**src/rtl/fifo_pkg.sv**
```systemverilog
// Shared constants and FSM state encoding for the FIFO burst reader.
package fifo_pkg;

    localparam int DEPTH         = 16;
    localparam int WIDTH         = 8;
    localparam int POINTER_WIDTH = 4;

    typedef enum logic [1:0] {
        ST_IDLE  = 2'd0,
        ST_BURST = 2'd1,
        ST_FLUSH = 2'd2
    } state_t;

endpackage

```
**src/rtl/fifo_burst_reader_if.sv**
```systemverilog
// FIFO read port plus downstream valid/ready stream; master is the reader side.
interface fifo_burst_reader_if #(
    parameter int WIDTH         = fifo_pkg::WIDTH,
    parameter int POINTER_WIDTH = fifo_pkg::POINTER_WIDTH
);
    import fifo_pkg::*;

    logic [POINTER_WIDTH:0] fifo_count;
    logic                   fifo_empty;
    logic                   fifo_rd_en;
    logic [WIDTH-1:0]       fifo_rd_data;
    logic                   m_valid;
    logic                   m_ready;
    logic [WIDTH-1:0]       m_data;

    modport master (
        input  fifo_count, fifo_empty, fifo_rd_data, m_ready,
        output fifo_rd_en, m_valid, m_data
    );

    modport slave (
        output fifo_count, fifo_empty, fifo_rd_data, m_ready,
        input  fifo_rd_en, m_valid, m_data
    );

endinterface

```
**src/rtl/fifo_skid_buf.sv**
```systemverilog
// Two-entry in-order buffer that absorbs the FIFO's registered read latency.
module fifo_skid_buf #(
    parameter int WIDTH = fifo_pkg::WIDTH
) (
    input  logic             clk,
    input  logic             reset,
    input  logic             push,
    input  logic [WIDTH-1:0] push_data,
    input  logic             pop,
    output logic [1:0]       occ,
    output logic [WIDTH-1:0] head
);
    import fifo_pkg::*;

    logic [WIDTH-1:0] head_q, head_d;
    logic [WIDTH-1:0] tail_q, tail_d;
    logic [1:0]       occ_q, occ_d;

    // Simultaneous push and pop keeps occupancy and shifts the tail forward.
    always_comb begin
        head_d = head_q;
        tail_d = tail_q;
        occ_d  = occ_q;
        case ({push, pop})
            2'b10: begin
                if (occ_q == 2'd0) head_d = push_data;
                else               tail_d = push_data;
                occ_d = occ_q + 2'd1;
            end
            2'b01: begin
                head_d = tail_q;
                occ_d  = occ_q - 2'd1;
            end
            2'b11: begin
                if (occ_q == 2'd1) begin
                    head_d = push_data;
                end else begin
                    head_d = tail_q;
                    tail_d = push_data;
                end
            end
            default: ;
        endcase
    end

    always_ff @(posedge clk or posedge reset) begin
        if (reset) begin
            head_q <= '0;
            tail_q <= '0;
            occ_q  <= 2'd0;
        end else begin
            head_q <= head_d;
            tail_q <= tail_d;
            occ_q  <= occ_d;
        end
    end

    assign occ  = occ_q;
    assign head = head_q;

    a_no_overflow:  assert property (@(posedge clk) disable iff (reset) !(push && !pop && occ_q == 2'd2));
    a_no_underflow: assert property (@(posedge clk) disable iff (reset) !(pop && occ_q == 2'd0));

endmodule

```
**src/rtl/fifo_burst_reader.sv**
```systemverilog
// Drains the FIFO in threshold-triggered bursts (or on flush) onto a valid/ready stream.
module fifo_burst_reader #(
    parameter int WIDTH         = fifo_pkg::WIDTH,
    parameter int POINTER_WIDTH = fifo_pkg::POINTER_WIDTH,
    parameter int DEPTH         = fifo_pkg::DEPTH
) (
    input  logic                   clk,
    input  logic                   reset,
    fifo_burst_reader_if.master    bus,
    input  logic [POINTER_WIDTH:0] threshold,
    input  logic [POINTER_WIDTH:0] burst_len,
    input  logic                   flush,
    output logic                   busy,
    output logic                   burst_done
);
    import fifo_pkg::*;

    localparam logic [POINTER_WIDTH:0] MAX_LEN = (POINTER_WIDTH+1)'(DEPTH);

    state_t                 state_q, state_d;
    logic [POINTER_WIDTH:0] remaining_q, remaining_d;
    logic [POINTER_WIDTH:0] size_q, size_d;
    logic [POINTER_WIDTH:0] popped_q, popped_d;
    logic [POINTER_WIDTH:0] popped_inc;
    logic [POINTER_WIDTH:0] len_eff;
    logic                   inflight_q, inflight_d;
    logic [1:0]             occ;
    logic [WIDTH-1:0]       head;
    logic                   issue, pop, credit_ok, can_issue;

    fifo_skid_buf #(.WIDTH(WIDTH)) u_skid_buf (
        .clk       (clk),
        .reset     (reset),
        .push      (inflight_q),
        .push_data (bus.fifo_rd_data),
        .pop       (pop),
        .occ       (occ),
        .head      (head)
    );

    assign pop          = bus.m_valid && bus.m_ready;
    assign bus.m_valid  = occ != 2'd0;
    assign bus.m_data   = head;
    // A read may only be issued if the buffer has room once the in-flight word lands.
    assign credit_ok    = ({1'b0, occ} + {2'b00, inflight_q}) < (3'd2 + {2'b00, pop});
    assign can_issue    = (state_q == ST_FLUSH) || (state_q == ST_BURST && remaining_q != '0);
    assign bus.fifo_rd_en = can_issue && !bus.fifo_empty && credit_ok;
    assign issue        = bus.fifo_rd_en && !bus.fifo_empty;
    assign inflight_d   = issue;
    assign popped_inc   = popped_q + 1'b1;
    assign busy         = (state_q != ST_IDLE) || (occ != 2'd0) || inflight_q;

    always_comb begin
        len_eff = burst_len;
        if (burst_len == '0)          len_eff = {{POINTER_WIDTH{1'b0}}, 1'b1};
        else if (burst_len > MAX_LEN) len_eff = MAX_LEN;
    end

    // A burst only starts from an empty buffer so popped words map onto this burst alone.
    always_comb begin
        state_d     = state_q;
        remaining_d = remaining_q;
        size_d      = size_q;
        popped_d    = popped_q;
        burst_done  = 1'b0;
        case (state_q)
            ST_IDLE: begin
                if (flush && !bus.fifo_empty) begin
                    state_d = ST_FLUSH;
                end else if (threshold != '0 && bus.fifo_count >= threshold &&
                             occ == 2'd0 && !inflight_q) begin
                    remaining_d = len_eff;
                    size_d      = len_eff;
                    popped_d    = '0;
                    state_d     = ST_BURST;
                end
            end
            ST_BURST: begin
                if (issue) remaining_d = remaining_q - 1'b1;
                if (pop) begin
                    popped_d   = popped_inc;
                    burst_done = popped_inc == size_q;
                end
                if (remaining_q == '0 && occ == 2'd0 && !inflight_q) state_d = ST_IDLE;
            end
            ST_FLUSH: begin
                if (!flush || (bus.fifo_empty && occ == 2'd0 && !inflight_q)) state_d = ST_IDLE;
            end
            default: state_d = ST_IDLE;
        endcase
    end

    always_ff @(posedge clk or posedge reset) begin
        if (reset) begin
            state_q     <= ST_IDLE;
            remaining_q <= '0;
            size_q      <= '0;
            popped_q    <= '0;
            inflight_q  <= 1'b0;
        end else begin
            state_q     <= state_d;
            remaining_q <= remaining_d;
            size_q      <= size_d;
            popped_q    <= popped_d;
            inflight_q  <= inflight_d;
        end
    end

endmodule

```
**src/flat_wrapper.sv**
```systemverilog
// flat-port wrapper written by rule: the top's interface ports become plain ports
module fifo_burst_reader_flat import fifo_pkg::*;
#(
    parameter int WIDTH         = fifo_pkg::WIDTH,
    parameter int POINTER_WIDTH = fifo_pkg::POINTER_WIDTH,
    parameter int DEPTH         = fifo_pkg::DEPTH
)
  (clk, reset, threshold, burst_len, flush, busy, burst_done, bus_fifo_count, bus_fifo_empty, bus_fifo_rd_data, bus_m_ready, bus_fifo_rd_en, bus_m_valid, bus_m_data);
  fifo_burst_reader_if #(.WIDTH(WIDTH), .POINTER_WIDTH(POINTER_WIDTH)) bus_i ();
  input  logic clk;
  input  logic reset;
  input  logic [POINTER_WIDTH:0] threshold;
  input  logic [POINTER_WIDTH:0] burst_len;
  input  logic flush;
  output logic busy;
  output logic burst_done;
  input wire logic [$bits(bus_i.fifo_count)-1:0] bus_fifo_count;
  input wire logic [$bits(bus_i.fifo_empty)-1:0] bus_fifo_empty;
  input wire logic [$bits(bus_i.fifo_rd_data)-1:0] bus_fifo_rd_data;
  input wire logic [$bits(bus_i.m_ready)-1:0] bus_m_ready;
  output wire logic [$bits(bus_i.fifo_rd_en)-1:0] bus_fifo_rd_en;
  output wire logic [$bits(bus_i.m_valid)-1:0] bus_m_valid;
  output wire logic [$bits(bus_i.m_data)-1:0] bus_m_data;
  assign bus_i.fifo_count = bus_fifo_count;
  assign bus_i.fifo_empty = bus_fifo_empty;
  assign bus_i.fifo_rd_data = bus_fifo_rd_data;
  assign bus_i.m_ready = bus_m_ready;
  assign bus_fifo_rd_en = bus_i.fifo_rd_en;
  assign bus_m_valid = bus_i.m_valid;
  assign bus_m_data = bus_i.m_data;
  fifo_burst_reader #(.WIDTH(WIDTH), .POINTER_WIDTH(POINTER_WIDTH), .DEPTH(DEPTH)) u_core (.clk(clk), .reset(reset), .bus(bus_i), .threshold(threshold), .burst_len(burst_len), .flush(flush), .busy(busy), .burst_done(burst_done));
endmodule
```
**config.mk**
```make
export PLATFORM = ihp-sg13g2
export DESIGN_NAME = fifo_burst_reader_flat
export DESIGN_NICKNAME = d
export VERILOG_FILES = /design/src/rtl/fifo_pkg.sv /design/src/rtl/fifo_burst_reader_if.sv /design/src/rtl/fifo_skid_buf.sv /design/src/rtl/fifo_burst_reader.sv /design/src/flat_wrapper.sv
export SDC_FILE = /design/constraint.sdc
export NUM_CORES = 1
export LEC_CHECK = 0
export BUFFER_PORTS_ARGS = -buffer_cell sg13g2_buf_2
export CELL_PAD_IN_SITES_DETAIL_PLACEMENT = 0
export CELL_PAD_IN_SITES_GLOBAL_PLACEMENT = 2
export CORE_MARGIN = 20
export CORE_UTILIZATION = 38
export DETAILED_ROUTE_END_ITERATION = 7
export PLACE_DENSITY = 0.9
export SETUP_SLACK_MARGIN = 0.1
export SYNTH_ARGS = -nofsm -noshare
export SYNTH_HDL_FRONTEND = slang
export SYNTH_SLANG_ARGS = --single-unit
export TNS_END_PERCENT = 30
```
**constraint.sdc**
```tcl
create_clock -name clk -period 1.35 [get_ports clk]
set_input_delay 0.0675 -clock clk [delete_from_list [all_inputs] [get_ports clk]]
set_output_delay 0.0675 -clock clk [all_outputs]
set_load 0.01 [all_outputs]
```
# [Yosys cells after proc, flatten, opt, wreduce, memory -nomap -nowiden]
# Index checks and enable logic that the tools add are counted.
[word_totals] reg_bits=36 inputBits=28 output_inout_bits=12 wordCells=97
[op_classes] n_addsub=6 order_cmp=3 eq_ne=17 n_mux=24 bitwise_logic=1 reduce_logical=38
[ops] operator="5-bit 2-to-1 mux" count=8
[ops] operator="8-bit 2-to-1 mux" count=4
[ops] operator="8-bit case mux with 3 select lines" count=1
[ops] operator="5-bit case mux with 2 select lines" count=2
[ops] operator="8-bit case mux with 2 select lines" count=1
[ops] operator="1-bit logical AND" count=13
[ops] operator="5-bit zero test" count=2
[ops] operator="2-bit inequality test (second input constant)" count=5
[ops] operator="2-bit nonzero test" count=5
[ops] operator="5-bit nonzero test" count=2
[ops] operator="3-bit AND reduction" count=3
[ops] operator="2-bit 2-to-1 mux" count=4
[ops] operator="2-bit by 1-bit inequality test with 1-bit output (second input constant)" count=4
[ops] operator="4-bit AND reduction" count=2
[ops] operator="2-bit by 1-bit equality test with 1-bit output (second input constant)" count=3
[ops] operator="2-bit equality test (second input constant)" count=3
[ops] operator="2-bit case mux with 3 select lines" count=1
[ops] operator="5-bit by 1-bit adder with 5-bit output (second input constant)" count=1
[ops] operator="5-bit equality test" count=1
[ops] operator="5-bit >= comparator" count=1
[ops] operator="5-bit > comparator (second input constant)" count=1
[ops] operator="5-bit by 1-bit subtractor with 5-bit output (second input constant)" count=1
[ops] operator="2-bit zero test" count=2
[ops] operator="1-bit logical OR" count=4
[ops] operator="other kinds (12)" count=15

# [Depth between registers and ports, before layout]
# Gate-level depths: netlist of run 1.
[logic_depth] depth_word=8 mapped_depth=9 depth_no_buf=6

# [Modules after synthesis]
# Synthesis of run 1 repeated with hierarchy kept, for this count alone.
[hier_totals] hier_cells=247 area_unflattened_um2=3969.6
[by_module_without_submodules] module="fifo_burst_reader" instances=1 cells_each=147 area_each_um2=2162.7 seq_area_each_um2=881.8
[by_module_without_submodules] module="fifo_skid_buf" instances=1 cells_each=100 area_each_um2=1806.9 seq_area_each_um2=881.8

# [Least setup slack after synthesis of run 1]
# OpenSTA, ideal clock, no wires.
[synth_timing] kind="reg-to-reg" start="register u_core.u_skid_buf.occ_q[1], in the netlist u_core.u_skid_buf.occ[1]" end="register u_core.size_q[3]" setup_ns=0.122 arrival_time_ns=1.175 required_time_ns=1.228 slack_ns=0.053 stages_incl_launch_ff=9 path_buffers=3 synth_period_minus_slack_ns=1.297 path_cell_list="dfrbpq_1 > buf_8 > or2_1 > buf_4 > or4_1 > nor4_2 > and2_2 > buf_8 > mux2_1"
[synth_via] elab_chain_len=4
[synth_rtl] item="start: declaration" line_no="fifo_skid_buf.sv:17" source="logic [1:0] occ_q, occ_d;"
[synth_rtl] item="start signal: assignment" line_no="fifo_skid_buf.sv:50" source="occ_q <= 2'd0;"
[synth_rtl] item="start signal: assignment" line_no="fifo_skid_buf.sv:54" source="occ_q <= occ_d;"
[synth_rtl] item="2-bit zero test" line_no="fifo_burst_reader.sv:71" source="occ == 2'd0 && !inflight_q) begin"
[synth_rtl] item="1-bit logical AND" line_no="fifo_burst_reader.sv:70" source="end else if (threshold != '0 && bus.fifo_count >= threshold &&"
[synth_rtl] item="1-bit logical AND" line_no="fifo_burst_reader.sv:71"
[synth_rtl] item="3-bit AND reduction (no source line)"
[synth_rtl] item="end signal: assignment" line_no="fifo_burst_reader.sv:103" source="size_q <= size_d;"
[synth_rtl] item="end: declaration" line_no="fifo_burst_reader.sv:22" source="logic [POINTER_WIDTH:0] size_q, size_d;"
# Every way passes these cells.
# A chain may end at the register's enable or synchronous reset.

# [Final worst setup path of run 1]
[layout_timing] start="register u_core.popped_q[0]" end="output burst_done"
[layout_via] elab_chain_len=4
[layout_rtl] item="start: declaration" line_no="fifo_burst_reader.sv:23" source="logic [POINTER_WIDTH:0] popped_q, popped_d;"
[layout_rtl] item="start signal: assignment" line_no="fifo_burst_reader.sv:104" source="popped_q <= popped_d;"
[layout_rtl] item="5-bit by 1-bit adder with 5-bit output" line_no="fifo_burst_reader.sv:50" source="assign popped_inc = popped_q + 1'b1;"
[layout_rtl] item="5-bit equality test" line_no="fifo_burst_reader.sv:82" source="burst_done = popped_inc == size_q;"
[layout_rtl] item="1-bit 2-to-1 mux" line_no="fifo_burst_reader.sv:80" source="if (pop) begin"
[layout_rtl] item="1-bit 2-to-1 mux" line_no="fifo_burst_reader.sv:66" source="case (state_q)"
[layout_rtl] item="end: declaration" line_no="flat_wrapper.sv:16" source="output logic burst_done;"
# Every way passes these cells.

==> impl_table.tex, run 1 <==
\begin{tabular}{lr}
\hline
Metric & Value \\
\hline
\multicolumn{2}{l}{\textbf{Die}} \\
Floorplan core area & 9160 um2 \\
Standard-cell row count & 25 \\
Die X-Extent & 138 um \\
Die Y-Extent & 138 um \\
Inserted tap cell count & 0 \\
Top-level port count & 40 \\
Initial core utilization & 39.5\% \\
Full die area & 18900 um2 \\
\multicolumn{2}{l}{\textbf{Cells and area}} \\
Final Net Count & 297 \\
Proportion of layout cells with a drive suffix above 1 & 25.1\% \\
Ant. Diodes & 0 \\
Area Overhead vs Synth & 18.3\% \\
Non-filler instance count after layout & 271 \\
\multicolumn{2}{l}{\textbf{Global route}} \\
First-pass GRT wire length & 10100 um \\
Pin count of the biggest net entering global routing & 9 \\
Via count of the first global-routing pass & 1667 \\
Total congestion overflow after global routing & 0 \\
Antenna violations before repair & 0 \\
Tot GR Track Use & 4.73\% \\
\multicolumn{2}{l}{\textbf{Synth}} \\
Leading area contributor after synthesis & sg13g2\_dfrbpq\_1 \\
Average footprint of a synthesized cell & 18.2 um2 \\
Count of synthesis-stage warnings from yosys & 1 \\
Cells taking the most area after synthesis & sg13g2\_dfrbpq\_1 (49\%), sg13g2\_mux2\_1 (15\%), sg13g2\_a21oi\_1 (4.0\%), sg13g2\_o21ai\_1 (3.8\%), sg13g2\_nor2b\_1 (3.5\%) \\
Cell count after synthesis & 199 \\
Post-Synthesis Net Count & 227 \\
Netlist cell types & 32 \\
Yosys top cell area share & 48.8\% \\
Sequential-to-total area share from yosys stat & 48.8\% \\
Leading register cell type out of synthesis & sg13g2\_dfrbpq\_1 \\
Synth Register Bits & 36 \\
Combined area of all synthesized cells & 3620 um2 \\
\multicolumn{2}{l}{\textbf{Setup path}} \\
Critical path endpoint category & output pin \\
Data required time of the critical path & 1.28 ns \\
Crit path launch type & flop \\
Worst setup path startpoint & u\_core.popped\_q[0]\$\_DFFE\_PP0P\_ \\
Worst-path maximum fanout & 4 \\
Worst setup slack for register-to-register paths & 0.17 ns \\
Worst r2r path cells & 7 \\
Launch instance of the worst register-to-register path & u\_core.u\_skid\_buf.occ[0]\$\_DFFE\_PP0P\_ \\
Category of the critical setup timing path & reg2out \\
Endpoint of the worst-slack reg-to-reg timing path & u\_core.remaining\_q[1]\$\_DFFE\_PP0P\_ \\
Data arrival at the endpoint of the critical path & 1.12 ns \\
Worst Setup EP & burst\_done \\
\multicolumn{2}{l}{\textbf{Timing}} \\
Max-fanout violation count & 0 \\
Unrepaired setup endpoints after global routing & true \\
Clock skew after layout & 0.00728 ns \\
Sum Neg Setup Slack & 0 ns \\
Highest Clock Rate & 0.841 GHz \\
Total setup violations reported at the end of the flow & 0 \\
Measured slew at the worst slew-check pin & 0.252 ns \\
Slew headroom & 89.9\% \\
Minimum period implied by the final worst setup slack & 1.19 ns \\
Slew Limit Fails & 0 \\
Crit share post-route & 88.1\% \\
Final Hold Fails & 0 \\
\multicolumn{2}{l}{\textbf{Drt}} \\
Final routed DRC violation total & 0 \\
Number of iterations in the first detailed-routing pass & 4 \\
Antenna Nets Post-Route & 0 \\
Routed length per placed instance & 23.4 um \\
Vias after detailed routing & 1582 \\
Total wire length & 6340 um \\
Post-detailed-route via-to-cell ratio & 5.84 \\
Initial detailed-routing violation count & 82 \\
\multicolumn{2}{l}{\textbf{Clocking}} \\
Clock-pin slew on the worst setup and hold paths & 0.04 ns \\
Clock root buffer & sg13g2\_buf\_4 \\
Htree depth & 3 \\
Clock tree from TritonCTS & done \\
Insertion delay to the later sink of the worst-skew pair & 0.22 ns \\
Sink count of the clock tree & 36 \\
TritonCTS Buffers & 9 \\
Maximum count of clock buffers along a single path & 2 \\
\multicolumn{2}{l}{\textbf{Power}} \\
Part of the power in combinational logic & 33.3\% \\
Maximum vdd ir drop & 7.36 mV \\
Proportion of power drawn by flip-flops and latches & 54.9\% \\
Leak Pwr & 326 nW \\
Relative contribution of the clock network to total power & 11.8\% \\
Internal cell power & 0.00314 W \\
Share of total power consumed by net switching & 24.8\% \\
Power Dens Cells & 978 nW/um2 \\
Power dissipated by switching net loads & 0.00104 W \\
\multicolumn{2}{l}{\textbf{Place}} \\
Final weighted congestion of routability-driven global placement & 0.547 \\
Number of placed cells counting well taps & 245 \\
DPL Wire Length & 4870 um \\
Count of input and output buffers & 39 \\
\multicolumn{2}{l}{\textbf{Hold path}} \\
Worst hold path class & in2reg \\
\multicolumn{2}{l}{\textbf{Status}} \\
Outcome & finished clean \\
\multicolumn{2}{l}{\textbf{Run}} \\
Max-cap violations & 0 \\
\hline
\end{tabular}
worst max-delay path, stage by stage (launching register included):
cell	delay [ns]
sg13g2_dfrbpq_2	0.19
sg13g2_and2_2	0.11
sg13g2_and2_2	0.12
sg13g2_xor2_1	0.10
sg13g2_a21o_1	0.12
sg13g2_a21oi_2	0.06
sg13g2_nor3_2	0.10
sg13g2_buf_2	0.10
how the worst min path moves through the flow:
| stage | cells after the start | startpoint | endpoint | slack, ns |
|---|---|---|---|---|
| final | 3 | burst_len[4] | u_core.size_q[4]$_DFFE_PP0P_ | 0.05 |
| after global placement | 2 | bus_fifo_empty | u_core.state_q[1]$_DFFE_PP0P_ | 0.23 |
| after CTS | 3 | burst_len[4] | u_core.size_q[4]$_DFFE_PP0P_ | 0.03 |
| after detailed placement | 2 | bus_fifo_empty | u_core.state_q[1]$_DFFE_PP0P_ | 0.23 |
| after global routing | 2 | bus_fifo_rd_data[3] | u_core.u_skid_buf.tail_q[3]$_DFFE_PP0P_ | 0.03 |
| after floorplan | 1 | bus_fifo_empty | u_core.state_q[1]$_DFFE_PP0P_ | 0.14 |
cell usage in the layout, fill, tap and decap left out, drive strengths merged:
cell type	instances
mux2	30
nor2	9
nor4	3
nor3	4
o21ai	15
or3	1
nor2b	14
dfrbpq	36
a221oi	1
a21oi	17
nand2b	11
and2	6
a22oi	4
inv	13
dlygate4sd3	2
nand3	4
xnor2	4
buf	76
and3	1
a21o	6
nand3b	1
nand2	5
or4	1
xor2	3
or2	4
metal layers:
layer   wire (um)  global-route usage [%]
Metal5          0                       0
Metal4         37                       0
Metal3       2910                    7.79
Metal2       3380                    11.6
area by class of cell:
cell class	instances	area [um2]
sequential	36	1770
inverter	9	49.0
timing repair buffer	69	611
fill	561	4890
clock buffer	9	131
clock inverter	4	21.8
multi-input combinational	144	1690
cells in the mapped netlist (2+ instances only):
master / number
sg13g2_dfrbpq_1: 36
sg13g2_mux2_1: 29
sg13g2_a21oi_1: 16
sg13g2_o21ai_1: 15
sg13g2_nor2b_1: 14
sg13g2_nand2b_1: 11
sg13g2_inv_1: 9
sg13g2_nor2_1: 9
sg13g2_a21o_1: 6
sg13g2_buf_1: 6
sg13g2_and2_1: 5
sg13g2_a22oi_1: 4
sg13g2_nand2_1: 4
sg13g2_nand3_1: 4
sg13g2_nor3_1: 4
sg13g2_xnor2_1: 4
sg13g2_buf_8: 3
sg13g2_or2_1: 3
sg13g2_xor2_1: 3
sg13g2_nor4_1: 2
timing repair:
item,in CTS,in global routing
pin swaps,3,3
endpoints found under the setup margin,9,17
hold buffers,2,0
setup buffers,5,6
endpoints found under the hold margin,1,0
resized for setup,8,5
cloned,0,0
flip-flops by register name (all words and copies together), names as in the netlist:
register,flops
u_core.popped_q,5
u_core.size_q,5
u_core.u_skid_buf.head,8
u_core.u_skid_buf.tail_q,8
u_core.u_skid_buf.occ,2
u_core.remaining_q,5
u_core.state_q,2
u_core.inflight_q,1
stage by stage:
stage	power (W)	utilization, %	setup WS [ns]	hold WS (ns)	area [um2]
4_1_cts	0.00417	46.1	0.0994	0.0339	4220
5_1_grt	0.00442	46.7	0.0457	0.0328	4280
2_1_floorplan	0.00328	-	0.0833	0.138	3620
3_3_place_gp	0.00359	43.3	0.127	0.234	3970
6_report	0.00418	46.7	0.160	0.0468	4280
3_5_place_dp	0.00361	43.3	0.0682	0.229	3970
cell families after synthesis:
| kind of cell | Yosys count | synth area share [%] |
|---|---|---|
| AND/OR/NAND/NOR | 64 | 16.5 |
| flip-flops | 36 | 48.8 |
| AO/OA/AOI/OAI | 43 | 11.9 |
| multiplexers | 30 | 15.1 |
| buffers and inverters | 19 | 4.92 |
| XOR/XNOR | 7 | 2.81 |
power groups by stage:
stage	Sequential, W	Clock (W)	Combinational [W]
floorplan	0.00229	0	0.000988
global placement	0.00233	0	0.00127
detailed placement	0.00233	0	0.00128
CTS	0.00232	0.000514	0.00133
global route	0.00234	0.000551	0.00153
finish	0.00230	0.000494	0.00139
Note: power is estimated with default switching activity, not from simulation.
==> run 2: changes to the inputs <==
--- a/config.mk
+++ b/config.mk
@@ -5,13 +5,15 @@
 export SDC_FILE = /design/constraint.sdc
 export NUM_CORES = 1
 export LEC_CHECK = 0
+export ABC_AREA = 1
 export BUFFER_PORTS_ARGS = -buffer_cell sg13g2_buf_2
 export CELL_PAD_IN_SITES_DETAIL_PLACEMENT = 0
 export CELL_PAD_IN_SITES_GLOBAL_PLACEMENT = 2
 export CORE_MARGIN = 20
-export CORE_UTILIZATION = 38
+export CORE_UTILIZATION = 35
 export DETAILED_ROUTE_END_ITERATION = 7
-export PLACE_DENSITY = 0.9
+export PLACE_DENSITY = 0.88
+export REMOVE_ABC_BUFFERS = 1
 export SETUP_SLACK_MARGIN = 0.1
 export SYNTH_ARGS = -nofsm -noshare
 export SYNTH_HDL_FRONTEND = slang
==> run 2 against run 1 <==
Synthesized cell count increased by 23%. Flip-flop and latch count unchanged. Critical endpoint unchanged. Sequential power decreased by 3%. Critical path depth decreased by 1. Hold slack got worse by 0.030 ns. Highest routed layer unchanged. Worst setup slack better by 0.011 ns. Clock-buffer cell count did not move. Critical path type unchanged. Power fell by 4.1%. Sequential share of layout area is 0.30 points lower. Global-route usage barely moved. First-iteration DRC count fell by 34%.
==> impl_table.tex, run 2 <==
\begin{tabular}{lr}
\hline
Metric & Value \\
\hline
\multicolumn{2}{l}{\textbf{Status}} \\
Outcome & finished clean \\
\multicolumn{2}{l}{\textbf{Synth}} \\
Yosys top cell area share & 48.8\% \\
Cell count after synthesis & 245 \\
Count of synthesis-stage warnings from yosys & 1 \\
Post-synthesis compound-gate area fraction & 10.2\% \\
Main combinational cell family by area after synthesis & simple AND/OR/NAND/NOR gates \\
Leading area contributor after synthesis & sg13g2\_dfrbpq\_1 \\
Multiplexer area fraction after synthesis & 4.02\% \\
Leading register cell type out of synthesis & sg13g2\_dfrbpq\_1 \\
Cells taking the most area after synthesis & sg13g2\_dfrbpq\_1 (49\%), sg13g2\_nand2\_1 (9.4\%), sg13g2\_o21ai\_1 (7.5\%), sg13g2\_nor2\_1 (5.2\%), sg13g2\_nand3\_1 (4.5\%) \\
Synth Register Bits & 36 \\
Combined area of all synthesized cells & 3610 um2 \\
Netlist cell types & 23 \\
Sequential-to-total area share from yosys stat & 48.8\% \\
Average footprint of a synthesized cell & 14.7 um2 \\
Most frequent cell after synthesis & sg13g2\_nand2\_1 \\
Synth cell count leaders & sg13g2\_nand2\_1 (47), sg13g2\_dfrbpq\_1 (36), sg13g2\_o21ai\_1 (30), sg13g2\_nor2\_1 (26), sg13g2\_inv\_1 (25) \\
Simple-gate area share of the yosys netlist & 27.7\% \\
Post-synthesis xor/xnor area fraction & 4.02\% \\
\multicolumn{2}{l}{\textbf{Global route}} \\
Via count of the first global-routing pass & 1789 \\
Antenna violations before repair & 0 \\
Pin count of the biggest net entering global routing & 9 \\
Tot GR Track Use & 4.72\% \\
Total congestion overflow after global routing & 0 \\
First-pass GRT wire length & 10500 um \\
\multicolumn{2}{l}{\textbf{Power}} \\
Maximum vdd ir drop & 10.5 mV \\
Leak Pwr & 372 nW \\
Power Dens Cells & 931 nW/um2 \\
\multicolumn{2}{l}{\textbf{Drt}} \\
Final routed DRC violation total & 0 \\
Total wire length & 6590 um \\
Routed Metal4 length & 32 um \\
Vias after detailed routing & 1707 \\
Number of iterations in the first detailed-routing pass & 4 \\
Metal3 wire length & 2860 um \\
Antenna Nets Post-Route & 0 \\
Routed length per placed instance & 20.6 um \\
Metal2 routed wirelength after detailed routing & 3690 um \\
Post-detailed-route via-to-cell ratio & 5.35 \\
Initial detailed-routing violation count & 54 \\
\multicolumn{2}{l}{\textbf{Place}} \\
DPL Wire Length & 5130 um \\
Worst Setup Slack post-DPL & 0.155 ns \\
Count of input and output buffers & 39 \\
Final weighted congestion of routability-driven global placement & 0.468 \\
\multicolumn{2}{l}{\textbf{Die}} \\
Full die area & 20000 um2 \\
Die Y-Extent & 142 um \\
Initial core utilization & 36.3\% \\
Floorplan core area & 9950 um2 \\
Standard-cell row count & 26 \\
Inserted tap cell count & 0 \\
Top-level port count & 40 \\
Die X-Extent & 142 um \\
\multicolumn{2}{l}{\textbf{Timing}} \\
Slew headroom & 90.6\% \\
Crit share post-route & 87.3\% \\
Unrepaired setup endpoints after global routing & true \\
Clock skew after layout & 0.00501 ns \\
Total setup violations reported at the end of the flow & 0 \\
Least setup slack across all paths after layout & 0.172 ns \\
Max-fanout violation count & 0 \\
Measured slew at the worst slew-check pin & 0.235 ns \\
Highest Clock Rate & 0.849 GHz \\
Slew Limit Fails & 0 \\
Minimum period implied by the final worst setup slack & 1.18 ns \\
Final Hold Fails & 0 \\
Sum Neg Setup Slack & 0 ns \\
\multicolumn{2}{l}{\textbf{Setup path}} \\
Top Family by Delay on Critical Path & simple AND/OR/NAND/NOR gates \\
Crit path launch type & flop \\
CP bufs+invs & 1 \\
Data arrival at the endpoint of the critical path & 1.11 ns \\
Data required time of the critical path & 1.28 ns \\
Max stage delay on crit path & 0.20 ns \\
Category of the critical setup timing path & reg2out \\
Worst-path maximum fanout & 3 \\
Worst setup path startpoint & u\_core.popped\_q[2]\$\_DFFE\_PP0P\_ \\
Cell at the slowest stage of the critical path & sg13g2\_dfrbpq\_1 \\
Critical path endpoint category & output pin \\
Cell seen most often among critical-path stages & sg13g2\_xnor2\_1 \\
Cell Chain, Critical Path & nand3\_1 > nor2\_1 > xnor2\_1 > xnor2\_1 > nor3\_2 > buf\_2 \\
Launch instance of the worst register-to-register path & u\_core.u\_skid\_buf.occ[0]\$\_DFFE\_PP0P\_ \\
\multicolumn{2}{l}{\textbf{Clocking}} \\
Clock-pin slew on the worst setup and hold paths & 0.04 ns \\
Clock root buffer & sg13g2\_buf\_4 \\
Insertion delay to the later sink of the worst-skew pair & 0.22 ns \\
Sink count of the clock tree & 36 \\
Clock tree from TritonCTS & done \\
Htree depth & 3 \\
Maximum count of clock buffers along a single path & 2 \\
TritonCTS Buffers & 9 \\
\multicolumn{2}{l}{\textbf{Cells and area}} \\
Number of fill cells & 626 \\
Ant. Diodes & 0 \\
Final Net Count & 345 \\
Most frequent cells in the layout & sg13g2\_nand2\_1 (47), sg13g2\_buf\_2 (42), sg13g2\_dfrbpq\_1 (33), sg13g2\_o21ai\_1 (30), sg13g2\_inv\_1 (28) \\
Area Overhead vs Synth & 19.3\% \\
Most frequent standard cell in the layout excluding fill and tap cells & sg13g2\_nand2\_1 \\
Proportion of layout cells with a drive suffix above 1 & 24.5\% \\
\multicolumn{2}{l}{\textbf{Hold path}} \\
Worst hold path class & in2reg \\
Worst hold path startpoint & burst\_len[3] \\
\multicolumn{2}{l}{\textbf{Run}} \\
Max-cap violations & 0 \\
\hline
\end{tabular}
==> run 2: changes by cell type after synthesis, moves of 5 or more <==
cell and change:
sg13g2_nand2_1 +43, sg13g2_nor2_1 +17, sg13g2_inv_1 +16, sg13g2_nor2_2 +5, sg13g2_buf_1 -5, sg13g2_nand2_2 +6
sg13g2_nor2b_1 -12, sg13g2_nand3_1 +14, sg13g2_a21oi_1 -10, sg13g2_mux2_1 -21, sg13g2_o21ai_1 +15, sg13g2_a21o_1 -5
==> run 2: final timing paths <==
path                                                         end  slack (ns)  cells past startpoint
setup / recovery                                      burst_done        0.17                      6
hold / removal                      u_core.size_q[3]$_DFFE_PP0P_        0.02                      3
setup reg to reg                  u_core.popped_q[0]$_DFFE_PP0P_        0.22                     11
hold reg to reg            u_core.u_skid_buf.head[2]$_DFFE_PP0P_        0.29                      2
max in group asynchronous  u_core.u_skid_buf.head[2]$_DFFE_PP0P_        0.87                      3
min in group asynchronous            u_core.inflight_q$_DFF_PP0_        0.17                      2
==> run 2: kinds of logic (layout without fill, tap and decap cells) <==
logic type / Yosys count / in the layout
and+or+nand+nor: 122 / 122
buffers and inverters: 30 / 104
AOI/OAI and AO/OA: 39 / 39
muxes: 8 / 8
DFF: 36 / 36
xor gates and xnor gates: 10 / 10
==> run 2: area by class of cell <==
type                    count  area [um2]  share of cell area, %
inverters                  27         152                   3.54
clock inverters             4        21.8                  0.505
multi-input cells         179        1690                   39.1
repair buffers             64         548                   12.7
clock buffers               9         131                   3.03
flip-flops and latches     36        1770                   41.1
==> run 2: repair_timing <==
action,in CTS,in global routing
pin swaps,3,8
hold buffers,0,0
setup buffers,2,10
gates resized for setup,4,9
hold endpoints to repair,0,0
setup endpoints to repair,2,15
==> run 2: power breakdown <==
| part | internal, W | total, W | switching [W] |
|---|---|---|---|
| registers | 0.00207 | 0.00224 | 0.000170 |
| logic | 0.000580 | 0.00127 | 0.000691 |
| clock network | 0.000253 | 0.000498 | 0.000245 |
==> run 2: tightest hold or removal path, stage by stage <==
cell	delay [ns]
sg13g2_buf_2	0.06
sg13g2_nand2_1	0.04
sg13g2_nand2_1	0.04
==> run 2: layer usage <==
layer	part of all wire, %	GRT usage [%]
Metal2	56	11.5
Metal3	43	7.83
Metal4	0.49	0
Metal5	0	0
==> run 2: through the flow <==
stage	cells	power, W	area (um2)	hold WS [ns]	util [%]
finish	319	0.00401	4310	0.0166	43.3
global route	319	0.00426	4310	0.0145	43.3
CTS	309	0.00397	4200	0.00698	42.2
detailed placement	294	0.00344	4020	0.242	40.4
global placement	294	0.00342	4020	0.241	40.4
floorplan	242	0.00306	3570	0.165	-
==> run 3: changes to the inputs <==
--- a/config.mk
+++ b/config.mk
@@ -6,12 +6,12 @@
 export NUM_CORES = 1
 export LEC_CHECK = 0
 export ABC_AREA = 1
-export BUFFER_PORTS_ARGS = -buffer_cell sg13g2_buf_2
 export CELL_PAD_IN_SITES_DETAIL_PLACEMENT = 0
 export CELL_PAD_IN_SITES_GLOBAL_PLACEMENT = 2
 export CORE_MARGIN = 20
-export CORE_UTILIZATION = 35
+export CORE_UTILIZATION = 39
 export DETAILED_ROUTE_END_ITERATION = 7
+export DONT_BUFFER_PORTS = 1
 export PLACE_DENSITY = 0.88
 export REMOVE_ABC_BUFFERS = 1
 export SETUP_SLACK_MARGIN = 0.1
==> run 3 against run 2 <==
Core utilization grew 3.6 points. Combinational power is 17% lower. Die area shrank 7.4%. Global-route usage rose by 0.33 points. Flip-flop and latch count stayed put. Critical path type unchanged. Largest cell class unchanged.
==> impl_table.tex, run 3 (synthesis results as in run 2) <==
\begin{tabular}{lr}
\hline
Metric & Value \\
\hline
\multicolumn{2}{l}{\textbf{Status}} \\
Outcome & finished clean \\
\multicolumn{2}{l}{\textbf{Timing}} \\
Clock skew after layout & 0.00738 ns \\
Unrepaired setup endpoints after global routing & true \\
Max-fanout violation count & 0 \\
Measured slew at the worst slew-check pin & 0.240 ns \\
Least setup slack across all paths after layout & 0.134 ns \\
Highest Clock Rate & 0.822 GHz \\
Crit share post-route & 90.1\% \\
Final Hold Fails & 0 \\
Minimum period implied by the final worst setup slack & 1.22 ns \\
Total setup violations reported at the end of the flow & 0 \\
Slew Limit Fails & 0 \\
Sum Neg Setup Slack & 0 ns \\
Slew headroom & 90.4\% \\
\multicolumn{2}{l}{\textbf{Drt}} \\
Post-detailed-route via-to-cell ratio & 5.66 \\
Final routed DRC violation total & 0 \\
Vias after detailed routing & 1603 \\
Antenna Nets Post-Route & 0 \\
Routed Metal4 length & 54 um \\
Metal3 wire length & 2950 um \\
Total wire length & 6330 um \\
Number of iterations in the first detailed-routing pass & 4 \\
Initial detailed-routing violation count & 103 \\
Routed length per placed instance & 22.4 um \\
Metal2 routed wirelength after detailed routing & 3330 um \\
\multicolumn{2}{l}{\textbf{Place}} \\
Number of placed cells counting well taps & 254 \\
Count of input and output buffers & 0 \\
Worst Setup Slack post-DPL & 0.134 ns \\
Area post-placement & 3670 um2 \\
Final weighted congestion of routability-driven global placement & 0.488 \\
DPL Wire Length & 4830 um \\
\multicolumn{2}{l}{\textbf{Power}} \\
Overall power & 0.00385 W \\
Maximum vdd ir drop & 5.73 mV \\
Power Dens Cells & 942 nW/um2 \\
Leak Pwr & 307 nW \\
\multicolumn{2}{l}{\textbf{Clocking}} \\
Insertion delay to the later sink of the worst-skew pair & 0.23 ns \\
Clock-pin slew on the worst setup and hold paths & 0.04 ns \\
Maximum count of clock buffers along a single path & 2 \\
Clock root buffer & sg13g2\_buf\_4 \\
Htree depth & 3 \\
TritonCTS Buffers & 9 \\
Sink count of the clock tree & 36 \\
Clock tree from TritonCTS & done \\
\multicolumn{2}{l}{\textbf{Setup path}} \\
Cell Chain, Critical Path & nand3\_1 > nor2\_1 > xnor2\_1 > xnor2\_1 > nor3\_2 \\
Category of the critical setup timing path & reg2out \\
Critical path endpoint category & output pin \\
Top Family by Delay on Critical Path & simple AND/OR/NAND/NOR gates \\
Endpoint of the worst-slack reg-to-reg timing path & u\_core.remaining\_q[0]\$\_DFFE\_PP0P\_ \\
Worst setup slack for register-to-register paths & 0.21 ns \\
Crit path launch type & flop \\
Data arrival at the endpoint of the critical path & 1.15 ns \\
Worst r2r path cells & 10 \\
Worst-path maximum fanout & 6 \\
Cell at the slowest stage of the critical path & sg13g2\_dfrbpq\_1 \\
Data required time of the critical path & 1.28 ns \\
Instance count on the critical path & 5 \\
Cell seen most often among critical-path stages & sg13g2\_xnor2\_1 \\
CP bufs+invs & 0 \\
Max stage delay on crit path & 0.25 ns \\
Launch instance of the worst register-to-register path & u\_core.inflight\_q\$\_DFF\_PP0\_ \\
\multicolumn{2}{l}{\textbf{Cells and area}} \\
Most frequent cells in the layout & sg13g2\_nand2\_1 (47), sg13g2\_dfrbpq\_1 (34), sg13g2\_o21ai\_1 (30), sg13g2\_inv\_1 (29), sg13g2\_nor2\_1 (25) \\
Most frequent standard cell in the layout excluding fill and tap cells & sg13g2\_nand2\_1 \\
Area Overhead vs Synth & 13.1\% \\
Number of fill cells & 540 \\
Proportion of layout cells with a drive suffix above 1 & 12.0\% \\
Non-filler instance count after layout & 283 \\
Ant. Diodes & 0 \\
Post-route design area & 4080 um2 \\
Final Net Count & 309 \\
\multicolumn{2}{l}{\textbf{Die}} \\
Full die area & 18600 um2 \\
Top-level port count & 40 \\
Inserted tap cell count & 0 \\
Floorplan core area & 8710 um2 \\
Initial core utilization & 41.5\% \\
Die X-Extent & 136 um \\
Standard-cell row count & 24 \\
Die Y-Extent & 136 um \\
\multicolumn{2}{l}{\textbf{Hold path}} \\
Endpoint of the worst hold-timing path & u\_core.u\_skid\_buf.head[5]\$\_DFFE\_PP0P\_ \\
Worst hold path startpoint & bus\_fifo\_rd\_data[5] \\
Worst hold path class & in2reg \\
Worst Hold Depth & 2 \\
\multicolumn{2}{l}{\textbf{Global route}} \\
Total congestion overflow after global routing & 0 \\
Pin count of the biggest net entering global routing & 9 \\
Via count of the first global-routing pass & 1691 \\
First-pass GRT wire length & 10200 um \\
Antenna violations before repair & 0 \\
Tot GR Track Use & 5.05\% \\
\multicolumn{2}{l}{\textbf{Run}} \\
Max-cap violations & 0 \\
\hline
\end{tabular}
## run 3: cell types whose count changed in the layout (fill, tap and decap cells not counted), sizes merged
| cell | previous run | this run |
|---|---|---|
| buf | 73 | 23 |
| dlygate4sd3 | 0 | 14 |
## run 3: how the worst max path moves through the flow
stage / startpoint / to / slack (ns)
detailed placement: u_core.inflight_q$_DFF_PP0_ / u_core.popped_q[0]$_DFFE_PP0P_ / 0.13
CTS: u_core.u_skid_buf.occ[0]$_DFFE_PP0P_ / u_core.popped_q[0]$_DFFE_PP0P_ / 0.10
finish: u_core.popped_q[0]$_DFFE_PP0P_ / burst_done / 0.13
global route: u_core.popped_q[0]$_DFFE_PP0P_ / burst_done / 0.03
global placement: u_core.u_skid_buf.occ[0]$_DFFE_PP0P_ / u_core.popped_q[3]$_DFFE_PP0P_ / 0.21
floorplan: u_core.u_skid_buf.occ[0]$_DFFE_PP0P_ / u_core.size_q[0]$_DFFE_PP0P_ / 0.03
## run 3: report_power, final
group	switching [W]	internal, W
clock network	0.000252	0.000253
logic	0.000585	0.000464
registers	0.000220	0.00207
## run 3: routing by layer
metal	vias up	global-route usage (%)	part of all wire (%)
Metal1	887	-	-
Metal2	708	12.2	53
Metal3	8	8.42	47
Metal4	0	0	0.85
Metal5	-	0	0
## run 3: worst reg2reg max path: stages, from the launching register on
cell	delay [ns]
sg13g2_dfrbpq_1	0.21
sg13g2_inv_1	0.09
sg13g2_nand2_2	0.09
sg13g2_nor2b_2	0.05
sg13g2_nand2_1	0.06
sg13g2_nor2_2	0.06
sg13g2_nand3_1	0.11
sg13g2_buf_1	0.11
sg13g2_buf_1	0.11
sg13g2_nand3_1	0.07
sg13g2_nand2_1	0.06
## run 3: repair_timing
item                                    CTS  global route
hold endpoints to repair                 15             0
hold buffers                             14             0
endpoints found under the setup margin    1            17
gates resized for setup                   2             3
pin swaps                                 0             1
setup buffers                             0             2
## run 3: area by class of cell
| type | count | area, um2 | share of cell area [%] |
|---|---|---|---|
| clock inverters | 4 | 21.8 | 0.533 |
| multi-input cells | 179 | 1680 | 41.1 |
| inverters | 27 | 151 | 3.69 |
| repair buffers | 28 | 336 | 8.22 |
| flip-flops and latches | 36 | 1770 | 43.3 |
| clock buffers | 9 | 131 | 3.20 |
## run 3: per-stage QoR
step,util (%),hold slack (ns)
after floorplan,-,0.165
after global placement,42.1,0.168
after detailed placement,42.1,0.172
after CTS,46.6,0.00129
after global routing,46.9,0.00228
final,46.9,0.0147
